--- config.mk ---
export PLATFORM = ihp-sg13g2
export DESIGN_NAME = output_drain_ctrl_flat
export DESIGN_NICKNAME = d
export VERILOG_FILES = /design/src/rtl/output_drain_ctrl_pkg.sv /design/src/rtl/output_drain_ctrl_if.sv /design/src/rtl/output_drain_ctrl.sv /design/src/flat_wrapper.sv
export SDC_FILE = /design/constraint.sdc
export NUM_CORES = 1
export LEC_CHECK = 0
export BUFFER_PORTS_ARGS = -buffer_cell sg13g2_buf_2
export CELL_PAD_IN_SITES_DETAIL_PLACEMENT = 1
export CELL_PAD_IN_SITES_GLOBAL_PLACEMENT = 2
export CORE_MARGIN = 30
export CORE_UTILIZATION = 34
export DETAILED_ROUTE_END_ITERATION = 6
export PLACE_DENSITY = 0.79
export SLEW_MARGIN = 20
export SYNTH_ARGS = -nofsm -noshare
export SYNTH_HDL_FRONTEND = slang
export SYNTH_SLANG_ARGS = --single-unit
export TNS_END_PERCENT = 1
--- constraint.sdc ---
create_clock -name clk_i -period 1.25 [get_ports clk_i]
set_input_delay 0.0625 -clock clk_i [delete_from_list [all_inputs] [get_ports clk_i]]
set_output_delay 0.0625 -clock clk_i [all_outputs]
set_load 0.03 [all_outputs]
--- src/rtl/output_drain_ctrl_pkg.sv ---
`default_nettype none
// ============================================================================
// Package : output_ctrl_pkg
// Brief   : Shared types and helpers for the output-block drain sequencer:
//           state encoding, default geometry and the column mapping rules.
// Rev     : 1.0 - initial release
// ============================================================================
package output_ctrl_pkg;

   localparam int c_DEFAULT_N_COLS      = 16;
   localparam int c_DEFAULT_N_MUX_OUT_1 = 4;

   typedef enum logic [2:0] {
      IDLE    = 3'd0,
      LOAD    = 3'd1,
      CAPTURE = 3'd2,
      EMIT    = 3'd3,
      DONE    = 3'd4
   } state_t;

   // Column produced by level-1 select s (1-based) and level-2 select j.
   function automatic int col_of(input int s, input int j, input int nin);
      return j * nin + s - 1;
   endfunction

   // Number of level-2 positions j that map to a valid column for group s.
   function automatic int group_len(input int s, input int n_eff, input int nin);
      if ((s < 1) || (s > nin) || ((s - 1) >= n_eff)) begin
         return 0;
      end
      return (n_eff - s + nin) / nin;
   endfunction

endpackage
`default_nettype wire

--- src/rtl/output_drain_ctrl_if.sv ---
`default_nettype none
// ============================================================================
// Interface : output_drain_ctrl_if
// Brief     : Control/stream bundle between the drain sequencer (master), the
//             layer controller, the output block and the writeback path.
// Rev       : 1.0 - initial release
// ============================================================================
interface output_drain_ctrl_if
   import output_ctrl_pkg::*;
#(
   parameter int N_COLS_ARRAY     = c_DEFAULT_N_COLS,
   parameter int NUMBER_MUX_OUT_1 = c_DEFAULT_N_MUX_OUT_1
);
   localparam int NUMBER_INPUT_MUX_OUT_1 = (N_COLS_ARRAY + NUMBER_MUX_OUT_1 - 1) / NUMBER_MUX_OUT_1;
   localparam int SEL_WIDTH_MUX_OUT_1    = $clog2(1 + NUMBER_INPUT_MUX_OUT_1);
   localparam int SEL_WIDTH_MUX_OUT_2    = $clog2(NUMBER_MUX_OUT_1);
   localparam int COL_WIDTH              = $clog2(N_COLS_ARRAY + 1);

   logic                           start_i;
   logic [COL_WIDTH-1:0]           n_cols_i;
   logic                           out_ready_i;
   logic [SEL_WIDTH_MUX_OUT_1-1:0] sel_mux_out_1_o;
   logic [SEL_WIDTH_MUX_OUT_2-1:0] sel_mux_out_2_o;
   logic                           sel_mux_ld_o;
   logic                           reg_wr_en_o;
   logic                           reg_rst_o;
   logic                           out_valid_o;
   logic [COL_WIDTH-1:0]           out_col_o;
   logic                           out_last_o;
   logic                           busy_o;
   logic                           done_o;

   modport master (
      input  start_i, n_cols_i, out_ready_i,
      output sel_mux_out_1_o, sel_mux_out_2_o, sel_mux_ld_o, reg_wr_en_o, reg_rst_o,
      output out_valid_o, out_col_o, out_last_o, busy_o, done_o
   );

   modport slave (
      output start_i, n_cols_i, out_ready_i,
      input  sel_mux_out_1_o, sel_mux_out_2_o, sel_mux_ld_o, reg_wr_en_o, reg_rst_o,
      input  out_valid_o, out_col_o, out_last_o, busy_o, done_o
   );

endinterface
`default_nettype wire

--- src/rtl/output_drain_ctrl.sv ---
`default_nettype none
// ============================================================================
// Module : output_drain_ctrl
// Brief  : Drains the systolic array's column results through the two-level
//          output mux: loads the level-1 select, writes the output registers,
//          then steps the level-2 select once per accepted stream word.
// Rev    : 1.0 - initial release
// ============================================================================
module output_drain_ctrl
   import output_ctrl_pkg::*;
#(
   parameter int N_COLS_ARRAY     = c_DEFAULT_N_COLS,
   parameter int NUMBER_MUX_OUT_1 = c_DEFAULT_N_MUX_OUT_1
) (
   input  logic                clk_i,
   input  logic                sel_mux_rst_i,
   output_drain_ctrl_if.master bus
);

   localparam int NUMBER_INPUT_MUX_OUT_1 = (N_COLS_ARRAY + NUMBER_MUX_OUT_1 - 1) / NUMBER_MUX_OUT_1;
   localparam int SEL_WIDTH_MUX_OUT_1    = $clog2(1 + NUMBER_INPUT_MUX_OUT_1);
   localparam int SEL_WIDTH_MUX_OUT_2    = $clog2(NUMBER_MUX_OUT_1);
   localparam int COL_WIDTH              = $clog2(N_COLS_ARRAY + 1);

   state_t                         r_state,   nxt_state;
   logic [SEL_WIDTH_MUX_OUT_1-1:0] r_s,       nxt_s;
   logic [SEL_WIDTH_MUX_OUT_2-1:0] r_j,       nxt_j;
   logic [COL_WIDTH-1:0]           r_n_eff,   nxt_n_eff;
   logic [COL_WIDTH-1:0]           r_glen,    nxt_glen;
   logic [SEL_WIDTH_MUX_OUT_1-1:0] r_sel1,    nxt_sel1;
   logic [SEL_WIDTH_MUX_OUT_2-1:0] r_sel2,    nxt_sel2;
   logic [COL_WIDTH-1:0]           r_col,     nxt_col;
   logic                           r_last,    nxt_last;
   logic                           r_ld,      nxt_ld;
   logic                           r_wr_en,   nxt_wr_en;
   logic                           r_reg_rst, nxt_reg_rst;
   logic                           r_valid,   nxt_valid;
   logic                           r_done,    nxt_done;

   // The level-2 step must strobe in the accepting cycle so the output block's
   // select register advances on the same edge the word is consumed.
   logic                           w_emit_ld;
   logic [SEL_WIDTH_MUX_OUT_2-1:0] w_j_inc;

   // Next-state and next-output computation for the drain sequencer.
   always_comb begin
      int   v_s;
      int   v_j;
      int   v_n;
      int   v_glen;
      int   v_n_in;
      logic v_more_groups;

      nxt_state   = r_state;
      nxt_s       = r_s;
      nxt_j       = r_j;
      nxt_n_eff   = r_n_eff;
      nxt_glen    = r_glen;
      nxt_sel1    = r_sel1;
      nxt_sel2    = r_sel2;
      nxt_col     = r_col;
      nxt_last    = r_last;
      nxt_valid   = r_valid;
      nxt_ld      = 1'b0;
      nxt_wr_en   = 1'b0;
      nxt_reg_rst = 1'b0;
      nxt_done    = 1'b0;
      w_emit_ld   = 1'b0;

      v_s    = int'(r_s);
      v_j    = int'(r_j);
      v_n    = int'(r_n_eff);
      v_glen = int'(r_glen);
      v_n_in = int'(bus.n_cols_i);
      if (v_n_in > N_COLS_ARRAY) begin
         v_n_in = N_COLS_ARRAY;
      end
      w_j_inc = SEL_WIDTH_MUX_OUT_2'(v_j + 1);

      // Another group exists when the next level-1 input still maps to a column.
      v_more_groups = (v_s < NUMBER_INPUT_MUX_OUT_1) && (v_s < v_n);

      case (r_state)
         IDLE: begin
            if (bus.start_i) begin
               nxt_n_eff = COL_WIDTH'(v_n_in);
               nxt_s     = SEL_WIDTH_MUX_OUT_1'(1);
               nxt_j     = '0;
               if (v_n_in > 0) begin
                  nxt_state = LOAD;
                  nxt_glen  = COL_WIDTH'(group_len(1, v_n_in, NUMBER_INPUT_MUX_OUT_1));
                  nxt_ld    = 1'b1;
                  nxt_sel1  = SEL_WIDTH_MUX_OUT_1'(1);
                  nxt_sel2  = '0;
               end else begin
                  nxt_state   = DONE;
                  nxt_done    = 1'b1;
                  nxt_reg_rst = 1'b1;
               end
            end
         end
         LOAD: begin
            nxt_state = CAPTURE;
            nxt_wr_en = 1'b1;
         end
         CAPTURE: begin
            nxt_state = EMIT;
            nxt_valid = 1'b1;
            nxt_col   = COL_WIDTH'(col_of(v_s, 0, NUMBER_INPUT_MUX_OUT_1));
            nxt_last  = (v_glen == 1) && !v_more_groups;
         end
         EMIT: begin
            if (bus.out_ready_i) begin
               if ((v_j + 1) < v_glen) begin
                  w_emit_ld = 1'b1;
                  nxt_j     = w_j_inc;
                  nxt_sel2  = w_j_inc;
                  nxt_col   = COL_WIDTH'(col_of(v_s, v_j + 1, NUMBER_INPUT_MUX_OUT_1));
                  nxt_last  = ((v_j + 2) == v_glen) && !v_more_groups;
               end else if (v_more_groups) begin
                  nxt_state = LOAD;
                  nxt_s     = SEL_WIDTH_MUX_OUT_1'(v_s + 1);
                  nxt_j     = '0;
                  nxt_glen  = COL_WIDTH'(group_len(v_s + 1, v_n, NUMBER_INPUT_MUX_OUT_1));
                  nxt_ld    = 1'b1;
                  nxt_sel1  = SEL_WIDTH_MUX_OUT_1'(v_s + 1);
                  nxt_sel2  = '0;
                  nxt_valid = 1'b0;
                  nxt_last  = 1'b0;
               end else begin
                  nxt_state   = DONE;
                  nxt_valid   = 1'b0;
                  nxt_last    = 1'b0;
                  nxt_done    = 1'b1;
                  nxt_reg_rst = 1'b1;
               end
            end
         end
         DONE: begin
            nxt_state = IDLE;
         end
         default: begin
            nxt_state = IDLE;
         end
      endcase
   end

   // State, counters and registered outputs; async reset clears everything
   // so an aborted drain never produces a completion pulse.
   always_ff @(posedge clk_i or posedge sel_mux_rst_i) begin
      if (sel_mux_rst_i) begin
         r_state   <= IDLE;
         r_s       <= '0;
         r_j       <= '0;
         r_n_eff   <= '0;
         r_glen    <= '0;
         r_sel1    <= '0;
         r_sel2    <= '0;
         r_col     <= '0;
         r_last    <= 1'b0;
         r_ld      <= 1'b0;
         r_wr_en   <= 1'b0;
         r_reg_rst <= 1'b0;
         r_valid   <= 1'b0;
         r_done    <= 1'b0;
      end else begin
         r_state   <= nxt_state;
         r_s       <= nxt_s;
         r_j       <= nxt_j;
         r_n_eff   <= nxt_n_eff;
         r_glen    <= nxt_glen;
         r_sel1    <= nxt_sel1;
         r_sel2    <= nxt_sel2;
         r_col     <= nxt_col;
         r_last    <= nxt_last;
         r_ld      <= nxt_ld;
         r_wr_en   <= nxt_wr_en;
         r_reg_rst <= nxt_reg_rst;
         r_valid   <= nxt_valid;
         r_done    <= nxt_done;
      end
   end

   assign bus.sel_mux_ld_o    = r_ld | w_emit_ld;
   assign bus.sel_mux_out_1_o = r_sel1;
   assign bus.sel_mux_out_2_o = w_emit_ld ? w_j_inc : r_sel2;
   assign bus.reg_wr_en_o     = r_wr_en;
   assign bus.reg_rst_o       = r_reg_rst;
   assign bus.out_valid_o     = r_valid;
   assign bus.out_col_o       = r_col;
   assign bus.out_last_o      = r_last;
   assign bus.busy_o          = (r_state != IDLE);
   assign bus.done_o          = r_done;

endmodule
`default_nettype wire
--- src/flat_wrapper.sv ---
// flat-port wrapper written by rule: the top's interface ports become plain ports
module output_drain_ctrl_flat import output_ctrl_pkg::*;
#(
   parameter int N_COLS_ARRAY     = c_DEFAULT_N_COLS,
   parameter int NUMBER_MUX_OUT_1 = c_DEFAULT_N_MUX_OUT_1
)
  (clk_i, sel_mux_rst_i, bus_start_i, bus_n_cols_i, bus_out_ready_i, bus_sel_mux_out_1_o, bus_sel_mux_out_2_o, bus_sel_mux_ld_o, bus_reg_wr_en_o, bus_reg_rst_o, bus_out_valid_o, bus_out_col_o, bus_out_last_o, bus_busy_o, bus_done_o);
  output_drain_ctrl_if #(.N_COLS_ARRAY(N_COLS_ARRAY), .NUMBER_MUX_OUT_1(NUMBER_MUX_OUT_1)) bus_i ();
  input  logic clk_i;
  input  logic sel_mux_rst_i;
  input wire logic [$bits(bus_i.start_i)-1:0] bus_start_i;
  input wire logic [$bits(bus_i.n_cols_i)-1:0] bus_n_cols_i;
  input wire logic [$bits(bus_i.out_ready_i)-1:0] bus_out_ready_i;
  output wire logic [$bits(bus_i.sel_mux_out_1_o)-1:0] bus_sel_mux_out_1_o;
  output wire logic [$bits(bus_i.sel_mux_out_2_o)-1:0] bus_sel_mux_out_2_o;
  output wire logic [$bits(bus_i.sel_mux_ld_o)-1:0] bus_sel_mux_ld_o;
  output wire logic [$bits(bus_i.reg_wr_en_o)-1:0] bus_reg_wr_en_o;
  output wire logic [$bits(bus_i.reg_rst_o)-1:0] bus_reg_rst_o;
  output wire logic [$bits(bus_i.out_valid_o)-1:0] bus_out_valid_o;
  output wire logic [$bits(bus_i.out_col_o)-1:0] bus_out_col_o;
  output wire logic [$bits(bus_i.out_last_o)-1:0] bus_out_last_o;
  output wire logic [$bits(bus_i.busy_o)-1:0] bus_busy_o;
  output wire logic [$bits(bus_i.done_o)-1:0] bus_done_o;
  assign bus_i.start_i = bus_start_i;
  assign bus_i.n_cols_i = bus_n_cols_i;
  assign bus_i.out_ready_i = bus_out_ready_i;
  assign bus_sel_mux_out_1_o = bus_i.sel_mux_out_1_o;
  assign bus_sel_mux_out_2_o = bus_i.sel_mux_out_2_o;
  assign bus_sel_mux_ld_o = bus_i.sel_mux_ld_o;
  assign bus_reg_wr_en_o = bus_i.reg_wr_en_o;
  assign bus_reg_rst_o = bus_i.reg_rst_o;
  assign bus_out_valid_o = bus_i.out_valid_o;
  assign bus_out_col_o = bus_i.out_col_o;
  assign bus_out_last_o = bus_i.out_last_o;
  assign bus_busy_o = bus_i.busy_o;
  assign bus_done_o = bus_i.done_o;
  output_drain_ctrl #(.N_COLS_ARRAY(N_COLS_ARRAY), .NUMBER_MUX_OUT_1(NUMBER_MUX_OUT_1)) u_core (.clk_i(clk_i), .sel_mux_rst_i(sel_mux_rst_i), .bus(bus_i));
endmodule
==> results of run 1 <==
-- synth_stat cells --
master     n  area, sq um
a21o_1    12          152
dfrbpq_1  32         1570
buf_8      4         94.3
nand4_1    2         21.8
buf_4      1         14.5
or3_1      2         25.4
a22oi_1    6         65.1
mux2_1    10          181
inv_1     14         76.2
nor2_1    12         87.1
nor4_1     4         43.5
and3_1     1         12.7
xnor2_1    7          102
a21oi_2    2         29.0
buf_1      7         50.8
nand3b_1   5         63.5
nand2_1   13         94.3
o21ai_1   23          209
a21oi_1    6         54.4
nor2b_1    8         72.6
nand2b_1  10         90.7
nand3_1    5         45.4
nor3_1    11         99.8
or2_1      3         27.2
nor3_2     1         16.3
and2_1     5         45.4
nor2_2     2         21.8
-- worst max path at each step --
| stage | from | to | slack (ns) |
|---|---|---|---|
| 6_report | u_core.r_state[0] | bus_sel_mux_out_2_o[1] | -0.17 |
| 5_1_grt | u_core.r_state[0] | bus_sel_mux_out_2_o[1] | -0.26 |
| 3_5_place_dp | u_core.r_state[0] | u_core.r_glen[1] | -0.02 |
| 4_1_cts | u_core.r_state[0] | bus_sel_mux_out_2_o[1] | -0.07 |
| 2_1_floorplan | u_core.r_j[1] | u_core.r_glen[1] | 0.07 |
| 3_3_place_gp | u_core.r_state[0] | u_core.r_glen[1] | 0.007 |
-- power by group through the flow --
| stage | clock, mW | combinational (mW) | sequential (mW) |
|---|---|---|---|
| finish | 0.518 | 2.58 | 2.13 |
| global route | 0.572 | 2.80 | 2.17 |
| CTS | 0.528 | 2.33 | 2.14 |
| detailed placement | 0 | 2.14 | 2.15 |
| global placement | 0 | 2.11 | 2.14 |
| floorplan | 0 | 1.43 | 2.28 |
-- metrics by stage --
| stage | power [mW] | utilization (%) | setup WS [ns] | instance area, sq um |
|---|---|---|---|---|
| after global routing | 5.54 | 43.1 | -0.261 | 4190 |
| after CTS | 5.00 | 41.6 | -0.0698 | 4040 |
| after floorplan | 3.72 | - | 0.0701 | 3360 |
| final | 5.23 | 43.1 | -0.168 | 4190 |
| after detailed placement | 4.29 | 38.4 | -0.0156 | 3740 |
| after global placement | 4.25 | 38.4 | 0.00729 | 3740 |
-- what timing repair did --
item / CTS / global route
endpoints found under the hold margin: 0 / 0
pin swaps: 4 / 9
setup endpoints to repair: 11 / 27
setup buffers: 18 / 8
resized for setup: 9 / 28
-- area by class of cell --
type                       instances  area, sq um  share of cell area, %
clock buffer                       9          131                   3.12
inverter                          14         78.0                   1.86
multi-input combinational        150         1610                   38.5
sequential                        32         1570                   37.5
timing repair buffer              90          800                   19.1
-- cells by family (layout without fill, tap and decap cells) --
family / count (synthesis) / count (layout)
mux: 10 / 10
buf+inv: 26 / 113
simple gates: 84 / 84
compound gates: 49 / 49
flops: 32 / 32
xor+xnor: 7 / 7
-- flip-flops by register name, indices dropped and copies added (netlist names) --
signal / cells
u_core.bus.out_col_o: 5
u_core.r_sel2: 2
u_core.r_n_eff: 5
u_core.r_j: 2
u_core.bus.out_valid_o: 1
u_core.r_state: 3
u_core.r_glen: 4
u_core.r_s: 3
u_core.bus.reg_rst_o: 1
u_core.bus.sel_mux_out_1_o: 3
u_core.r_ld: 1
u_core.bus.reg_wr_en_o: 1
u_core.bus.out_last_o: 1
-- metal layers --
layer	part of all wire [%]	wire length, um
Metal2	58	4590
Metal3	41	3260
Metal4	1.5	121
Metal5	0	0
-- placed cells by master, fill, tap and decap left out, types with 10 or more instances in the layout --
cell type and instances:
buf_1 45, buf_2 38, dfrbpq_1 30, o21ai_1 23
inv_1 13, buf_4 13, a21o_1 12, nand2_1 12
nor3_1 11, nand2b_1 10, mux2_1 10
-- worst max-delay path, cell delays in order (launching register included) --
cell      delay [ns]
dfrbpq_2        0.21
and2_2          0.13
a22oi_1         0.11
buf_4           0.11
nor2_2          0.06
nand3b_1        0.18
buf_2           0.14
a21o_1          0.12
buf_8           0.09
==> flow_metrics.env, run 1 <==
export IMPL_use_metal3_pct=6.24
export IMPL_leakage_nw=341
export IMPL_clock_path_buffers=2
export IMPL_drive_gt1_share_pct=24.7
export IMPL_synth_compound_area_share_pct=15.2
export IMPL_min_to="u_core.r_n_eff[0]"
export IMPL_critical_path_class="register to output port"
export IMPL_cts_root_buf="buf_4"
export IMPL_min_period_over_period_pct=113
export IMPL_netSwitchingFraction_pct=34.4
export IMPL_hold_depth=3
export IMPL_crit_required_ns=1.19
export IMPL_max_slew_worst_pin_slew_ns=0.239
export IMPL_finClkSkew_ns=0.00388
export IMPL_dieArea_sq_um=25400
export IMPL_syn_nets=217
export IMPL_maxSlewViolCount=0
export IMPL_grt_max_degree=9
export IMPL_grt_pass1_wl_mm=11.8
export IMPL_netlist_instances=208
export IMPL_cts_tree="done"
export IMPL_ant_nets=0
export IMPL_synthMuxAreaShare_pct=5.39
export IMPL_p_comb_share_pct=49.4
export IMPL_gr_total_overflow=0
export IMPL_clkPwrFrac_pct=9.9
export IMPL_hold_class="input pin to register"
export IMPL_port_buffers=25
export IMPL_max_freq_mhz=705
export IMPL_final_min_clock_period_ns=1.42
export IMPL_hold_viol_final=0
export IMPL_vias_per_cell=5.76
export IMPL_crit_arrival_ns=1.36
export IMPL_yosysWarnings=1
export IMPL_synth_comb_area_leader="simple AND/OR/NAND/NOR gates"
export IMPL_drc=0
export IMPL_status="complete, but fails checks"
export IMPL_fin_ws_ns=-0.168
export IMPL_seqPwrFrac_pct=40.7
export IMPL_cts_sinks=32
export IMPL_route_vias_total=1700
export IMPL_cts_buffers=9
export IMPL_ios=26
export IMPL_cts_htree_levels=3
export IMPL_place_gp_congestion=0.481
export IMPL_areaGrowthSynthToFinish_pct=24.6
export IMPL_tns_ns=-0.582
export IMPL_die_width_um=159
export IMPL_die_h_um=159
export IMPL_yosys_area_share_simple_pct=22.8
export IMPL_yosys_cell_types_count=27
export IMPL_ys_ff_latch=32
export IMPL_grtUsagemetal4_pct=0
export IMPL_metal2_usage_pct=10.8
export IMPL_endpoint_kind="output port"
export IMPL_power_switching_mw=1.80
export IMPL_worst_setup_path_start_kind="register"
export IMPL_top_usage_layer="Metal2"
export IMPL_r2r_end="u_core.r_state[1]"
export IMPL_firstDrtPassIters=6
export IMPL_grt_pass1_vias=1780
export IMPL_rows=26
export IMPL_first_iter_violations=87
export IMPL_nWellTaps=0
export IMPL_wl_per_cell_um=27.0
export IMPL_initial_core_util_pct=34.6
export IMPL_ir_drop_v=0.00737
export IMPL_final_cells=295
export IMPL_synth_xor_area_share_pct=3.02
export IMPL_syn_avg_cell_area_sq_um=16.2
export IMPL_r2r_start="u_core.r_state[0]"
export IMPL_clk_pin_slew_worst_paths_ns=0.04
export IMPL_path_max_fanout=4
export IMPL_holdWs_ns=0.0217
export IMPL_r2r_setup_slack_ns=-0.13
export IMPL_nets=306
export IMPL_diodes=0
export IMPL_drv_fanout=0
export IMPL_maxCapViolations=0
export IMPL_grt_usage_pct=4.13
export IMPL_min_from="bus_n_cols_i[0]"
export IMPL_finalSetupViolCount=8
export IMPL_rsz0062_at_grt="yes"
export IMPL_dpl_hpwl_mm=5.63
export IMPL_ys_seq_area_share_pct=46.6
export IMPL_ctsHoldBuffers=0
export IMPL_slew_headroom_pct=90.5
export IMPL_rr_worst_depth=14
export IMPL_clk_latency_ns=0.22
export IMPL_antenna_found_initial=0
export IMPL_p_int_mw=3.43
export IMPL_drt_wl_total_mm=7.96
export IMPL_fillCellCount=705
export IMPL_power_density_nw_per_um2=1250
export IMPL_place_inst=261
export IMPL_netlist_area_sq_um=3360
export IMPL_failed_checks="negative setup slack"
export IMPL_coreArea_sq_um=9720
Power figures use the tool's default switching activity.
==> inputs of run 2 (changes only) <==
- CORE_UTILIZATION: 34 -> 38
- PLACE_DENSITY: 0.79 -> 0.84
- clock period: 1.25 -> 1.5 ns (I/O delays scaled with it)
==> run 2 against run 1 <==
Compared with the run above:
- the flow now finishes without violations
- sequential share of layout area rose by 3.7 points
- worst hold slack better by 0.015 ns
- clock power shrank 21%
- routed wire length fell by 14%
- critical path type unchanged
- combinational power shrank 32%
- count of clock-buffer cells in the layout is the same
- first-iteration DRC count is 18% lower
- global-route usage fell by 0.084 points
- flip-flop and latch count stayed put
==> flow_metrics.env, run 2 (same netlist as run 1, synthesis figures left out) <==
export IMPL_status="completed"
export IMPL_leakage_nw=286
export IMPL_fillCellCount=613
export IMPL_rr_worst_depth=8
export IMPL_slew_headroom_pct=87.9
export IMPL_coreArea_sq_um=8490
export IMPL_drv_fanout=0
export IMPL_cts_buffers=9
export IMPL_diodes=0
export IMPL_antenna_found_initial=0
export IMPL_dieArea_sq_um=23700
export IMPL_areaGrowthSynthToFinish_pct=13.9
export IMPL_endpoint_kind="output port"
export IMPL_grt_usage_pct=4.05
export IMPL_ctsHoldBuffers=0
export IMPL_hold_class="input pin to register"
export IMPL_firstDrtPassIters=4
export IMPL_grt_pass1_wl_mm=10.6
export IMPL_gr_total_overflow=0
export IMPL_max_slew_worst_pin_slew_ns=0.302
export IMPL_route_vias_total=1555
export IMPL_cts_root_buf="buf_4"
export IMPL_drt_metal2_wl_mm=3.74
export IMPL_cts_htree_levels=3
export IMPL_die_width_um=154
export IMPL_grt_max_degree=9
export IMPL_top_usage_layer="Metal2"
export IMPL_clock_path_buffers=2
export IMPL_power_density_nw_per_um2=1040
export IMPL_ant_nets=0
export IMPL_dpl_hpwl_mm=5.39
export IMPL_rows=24
export IMPL_nWellTaps=0
export IMPL_finClkSkew_ns=0.00534
export IMPL_first_iter_violations=71
export IMPL_wl_per_cell_um=26.6
export IMPL_slowest_stage="dfrbpq_1"
export IMPL_place_gp_congestion=0.489
export IMPL_crit_arrival_ns=1.33
export IMPL_rsz0062_at_grt="no"
export IMPL_grt_pass1_vias=1683
export IMPL_critical_path_class="register to output port"
export IMPL_wl_metal4_um=63
export IMPL_cts_tree="done"
export IMPL_cts_sinks=32
export IMPL_ios=26
export IMPL_layout_common_cells="buf_2, dfrbpq_1, o21ai_1"
export IMPL_clk_pin_slew_worst_paths_ns=0.04
export IMPL_drc=0
export IMPL_nets=267
export IMPL_cp_top_family="buffers and inverters"
export IMPL_max_stage_delay_ns=0.18
export IMPL_clk_latency_ns=0.22
export IMPL_holdWs_ns=0.0368
export IMPL_drt_wl_total_mm=6.81
export IMPL_hold_viol_final=0
export IMPL_worst_setup_path_start_kind="register"
export IMPL_min_period_over_period_pct=93.5
export IMPL_p_total_mw=3.97
export IMPL_metal3_length_mm=3.01
export IMPL_cp_num_buf_inv=4
export IMPL_vias_per_cell=6.07
export IMPL_finalSetupViolCount=0
export IMPL_maxSlewViolCount=0
export IMPL_drive_gt1_share_pct=21.5
export IMPL_port_buffers=25
export IMPL_cp_cell_sequence="nor2b_2, o21ai_1, a21oi_2, buf_8, nand3b_1, buf_4, buf_2, a21o_1, buf_4"
export IMPL_cp_depth=9
export IMPL_grtUsagemetal4_pct=0
export IMPL_hold_depth=3
export IMPL_initial_core_util_pct=39.6
export IMPL_crit_required_ns=1.42
export IMPL_crit_path_frequent_cell="buf_4"
export IMPL_path_max_fanout=5
export IMPL_max_freq_mhz=713
export IMPL_maxCapViolations=0
export IMPL_metal2_usage_pct=10.0
export IMPL_tns_ns=0
export IMPL_final_min_clock_period_ns=1.40
export IMPL_ir_drop_v=0.00653
export IMPL_use_metal3_pct=6.57
export IMPL_die_h_um=154
## run 2: timing repair
| action | 4_1_cts | 5_1_grt |
|---|---|---|
| endpoints found under the setup margin | 2 | 6 |
| gates cloned | 0 | 0 |
| setup buffers | 2 | 2 |
| pin swaps | 2 | 3 |
| resized for setup | 4 | 10 |
## run 2: tightest hold or removal path: stages
cell and delay [ns]:
buf_2 0.06, nand2b_1 0.04, o21ai_1 0.05
## run 2: worst paths after layout
kind                              startpoint                            end  slack [ns]
hold reg to reg            u_core.r_n_eff[0]              u_core.r_n_eff[0]        0.28
min in group asynchronous      sel_mux_rst_i                  u_core.r_j[1]        0.23
hold / removal               bus_n_cols_i[0]              u_core.r_n_eff[0]        0.04
setup reg to reg           u_core.r_state[2]          u_core.bus.out_last_o         0.1
setup / recovery               u_core.r_j[0]         bus_sel_mux_out_2_o[1]         0.1
max in group asynchronous      sel_mux_rst_i  u_core.bus.sel_mux_out_1_o[0]        0.90
## run 2: cell type report
type                            instances  area [sq um]  area share, %
Sequential cell                        32          1580           41.1
Multi-Input combinational cell        150          1570           41.1
Timing Repair Buffer                   51           474           12.4
Clock buffer                            9           131           3.41
Inverter                               14          76.2           1.99
## run 2: power by group
| group | switching [mW] | total [mW] | internal [mW] |
|---|---|---|---|
| Clock | 0.191 | 0.410 | 0.219 |
| Combinational | 0.974 | 1.75 | 0.779 |
| Sequential | 0.164 | 1.81 | 1.65 |
## run 2: through the flow
| stage | area [sq um] | cells | setup slack, ns | utilization, % |
|---|---|---|---|---|
| detailed placement | 3600 | 243 | 0.111 | 42.4 |
| CTS | 3750 | 254 | 0.0324 | 44.2 |
| floorplan | 3360 | 208 | 0.320 | - |
| global placement | 3600 | 243 | 0.0811 | 42.4 |
| finish | 3830 | 256 | 0.0971 | 45.1 |
| global route | 3830 | 256 | 0.00999 | 45.1 |
## run 2: metal layers
| metal | vias to the layer above | part of all wire [%] |
|---|---|---|
| Metal5 | - | 0 |
| Metal4 | 0 | 0.92 |
| Metal3 | 15 | 44 |
| Metal2 | 703 | 55 |
| Metal1 | 837 | - |
==> inputs of run 3 (changes only) <==
- clock period: 1.5 -> 1.6 ns (I/O delays scaled with it)
==> run 3 against run 2 <==
Compared with the run above:
- first-iteration DRC count is 38% higher
- count of clock-buffer cells in the layout stayed put
- combinational power is 9.7% lower
- clock skew is 0.0039 ns higher
- clock power is 4% lower
- die area stayed put
- core utilization is 0.92 points lower
- critical endpoint unchanged
- largest cell class unchanged
- highest routed layer is now Metal5
==> flow_metrics.env, run 3 (same netlist as run 1, synthesis figures left out) <==
export IMPL_status="completed"
export IMPL_ff_latch_area_sq_um=1570
export IMPL_dpl_hpwl_mm=5.55
export IMPL_nWellTaps=0
export IMPL_path_max_fanout=8
export IMPL_firstDrtPassIters=4
export IMPL_final_common_cell="dfrbpq_1"
export IMPL_layout_common_cells="dfrbpq_1, buf_2, o21ai_1"
export IMPL_cts_htree_levels=3
export IMPL_drc=0
export IMPL_port_buffers=25
export IMPL_hold_class="input pin to register"
export IMPL_die_width_um=154
export IMPL_fillCellCount=599
export IMPL_route_vias_total=1603
export IMPL_final_area_sq_um=3750
export IMPL_crit_arrival_ns=1.38
export IMPL_r2r_start="u_core.r_state[2]"
export IMPL_grt_max_degree=9
export IMPL_grt_pass1_vias=1693
export IMPL_ir_drop_v=0.00516
export IMPL_vias_per_cell=6.34
export IMPL_cts_sinks=32
export IMPL_r2r_end="u_core.r_glen[2]"
export IMPL_endpoint_kind="output port"
export IMPL_finalSetupViolCount=0
export IMPL_startpoint="u_core.r_state[0]"
export IMPL_drive_gt1_share_pct=19.0
export IMPL_final_min_clock_period_ns=1.46
export IMPL_drv_fanout=0
export IMPL_max_freq_mhz=685
export IMPL_clk_pin_slew_worst_paths_ns=0.04
export IMPL_initial_core_util_pct=39.6
export IMPL_first_iter_violations=98
export IMPL_maxCapViolations=0
export IMPL_nets=264
export IMPL_dieArea_sq_um=23700
export IMPL_place_gp_congestion=0.486
export IMPL_crit_end="bus_sel_mux_out_2_o[1]"
export IMPL_pre_cts_slack_ns=0.112
export IMPL_dpl_cell_area_sq_um=3570
export IMPL_multi_input_area_sq_um=1570
export IMPL_cts_tree="done"
export IMPL_coreArea_sq_um=8490
export IMPL_cts_buffers=9
export IMPL_r2r_setup_slack_ns=0.29
export IMPL_maxSlewViolCount=0
export IMPL_min_period_over_period_pct=91.2
export IMPL_grt_pass1_wl_mm=11.2
export IMPL_die_h_um=154
export IMPL_antenna_found_initial=0
export IMPL_diodes=0
export IMPL_grt_usage_pct=4.27
export IMPL_rows=24
export IMPL_fin_ws_ns=0.140
export IMPL_crit_required_ns=1.52
export IMPL_drt_wl_total_mm=7.13
export IMPL_power_density_nw_per_um2=978
export IMPL_critical_path_class="register to output port"
export IMPL_slew_headroom_pct=88.2
export IMPL_cts_root_buf="buf_4"
export IMPL_tns_ns=0
export IMPL_rsz0062_at_grt="no"
export IMPL_ant_nets=0
export IMPL_rr_worst_depth=7
export IMPL_wl_per_cell_um=28.2
export IMPL_finClkSkew_ns=0.00920
export IMPL_hold_viol_final=0
export IMPL_gr_total_overflow=0
export IMPL_max_slew_worst_pin_slew_ns=0.295
export IMPL_clk_latency_ns=0.22
export IMPL_leakage_nw=292
export IMPL_ios=26
export IMPL_areaGrowthSynthToFinish_pct=11.6
export IMPL_worst_setup_path_start_kind="register"
export IMPL_clock_path_buffers=2
-- run 3: worst min path at each step --
stage | startpoint | end | cells after the start
finish | bus_n_cols_i[1] | u_core.r_n_eff[1] | 3
global route | bus_n_cols_i[1] | u_core.r_n_eff[1] | 3
CTS | bus_n_cols_i[1] | u_core.r_n_eff[1] | 3
detailed placement | bus_n_cols_i[1] | u_core.r_n_eff[1] | 3
global placement | bus_n_cols_i[1] | u_core.r_n_eff[1] | 3
floorplan | bus_n_cols_i[0] | u_core.r_n_eff[0] | 2
-- run 3: report_power, final --
| group | internal [mW] | total (mW) | switching (mW) |
|---|---|---|---|
| Combinational | 0.660 | 1.58 | 0.922 |
| Clock | 0.205 | 0.392 | 0.187 |
| Sequential | 1.54 | 1.70 | 0.161 |
-- run 3: cell type report --
type | count | area share (%)
Multi-Input combinational cell | 150 | 41.8
Timing Repair Buffer | 48 | 10.9
Inverter | 14 | 2.03
Sequential cell | 32 | 41.9
Clock buffer | 9 | 3.48
-- run 3: metrics by stage --
step | instances | power [mW] | util (%) | hold WS (ns)
3_5_place_dp | 239 | 3.28 | 42.0 | 0.264
6_report | 253 | 3.67 | 44.2 | 0.0427
5_1_grt | 253 | 3.91 | 44.2 | 0.0245
2_1_floorplan | 208 | 2.91 | - | 0.189
3_3_place_gp | 239 | 3.25 | 42.0 | 0.261
4_1_cts | 251 | 3.67 | 43.9 | 0.0262
-- run 3: metal layers --
metal / up-vias / GRT usage (%) / routed length [um] / share of wire (%)
Metal2: 740 / 11.2 / 3970 / 56
Metal4: 2 / 0 / 165 / 2.3
Metal5: - / 0 / 12 / 0.17
Metal1: 834 / - / - / -
Metal3: 27 / 6.40 / 2990 / 42
-- run 3: worst max-delay path, cell delays in order (launching register included) --
cell	delay [ns]
dfrbpq_2	0.23
and2_1	0.11
a22oi_1	0.19
nor2_2	0.11
nand3b_1	0.11
buf_4	0.11
buf_1	0.08
a21o_1	0.12
buf_2	0.11
-- run 3: what timing repair did --
| action | 4_1_cts | 5_1_grt |
|---|---|---|
| pin swaps | 1 | 2 |
| gates resized for setup | 0 | 4 |
| hold buffers | 0 | 0 |
| endpoints found under the hold margin | 0 | 0 |
| setup buffers | 3 | 2 |
| endpoints found under the setup margin | 2 | 9 |
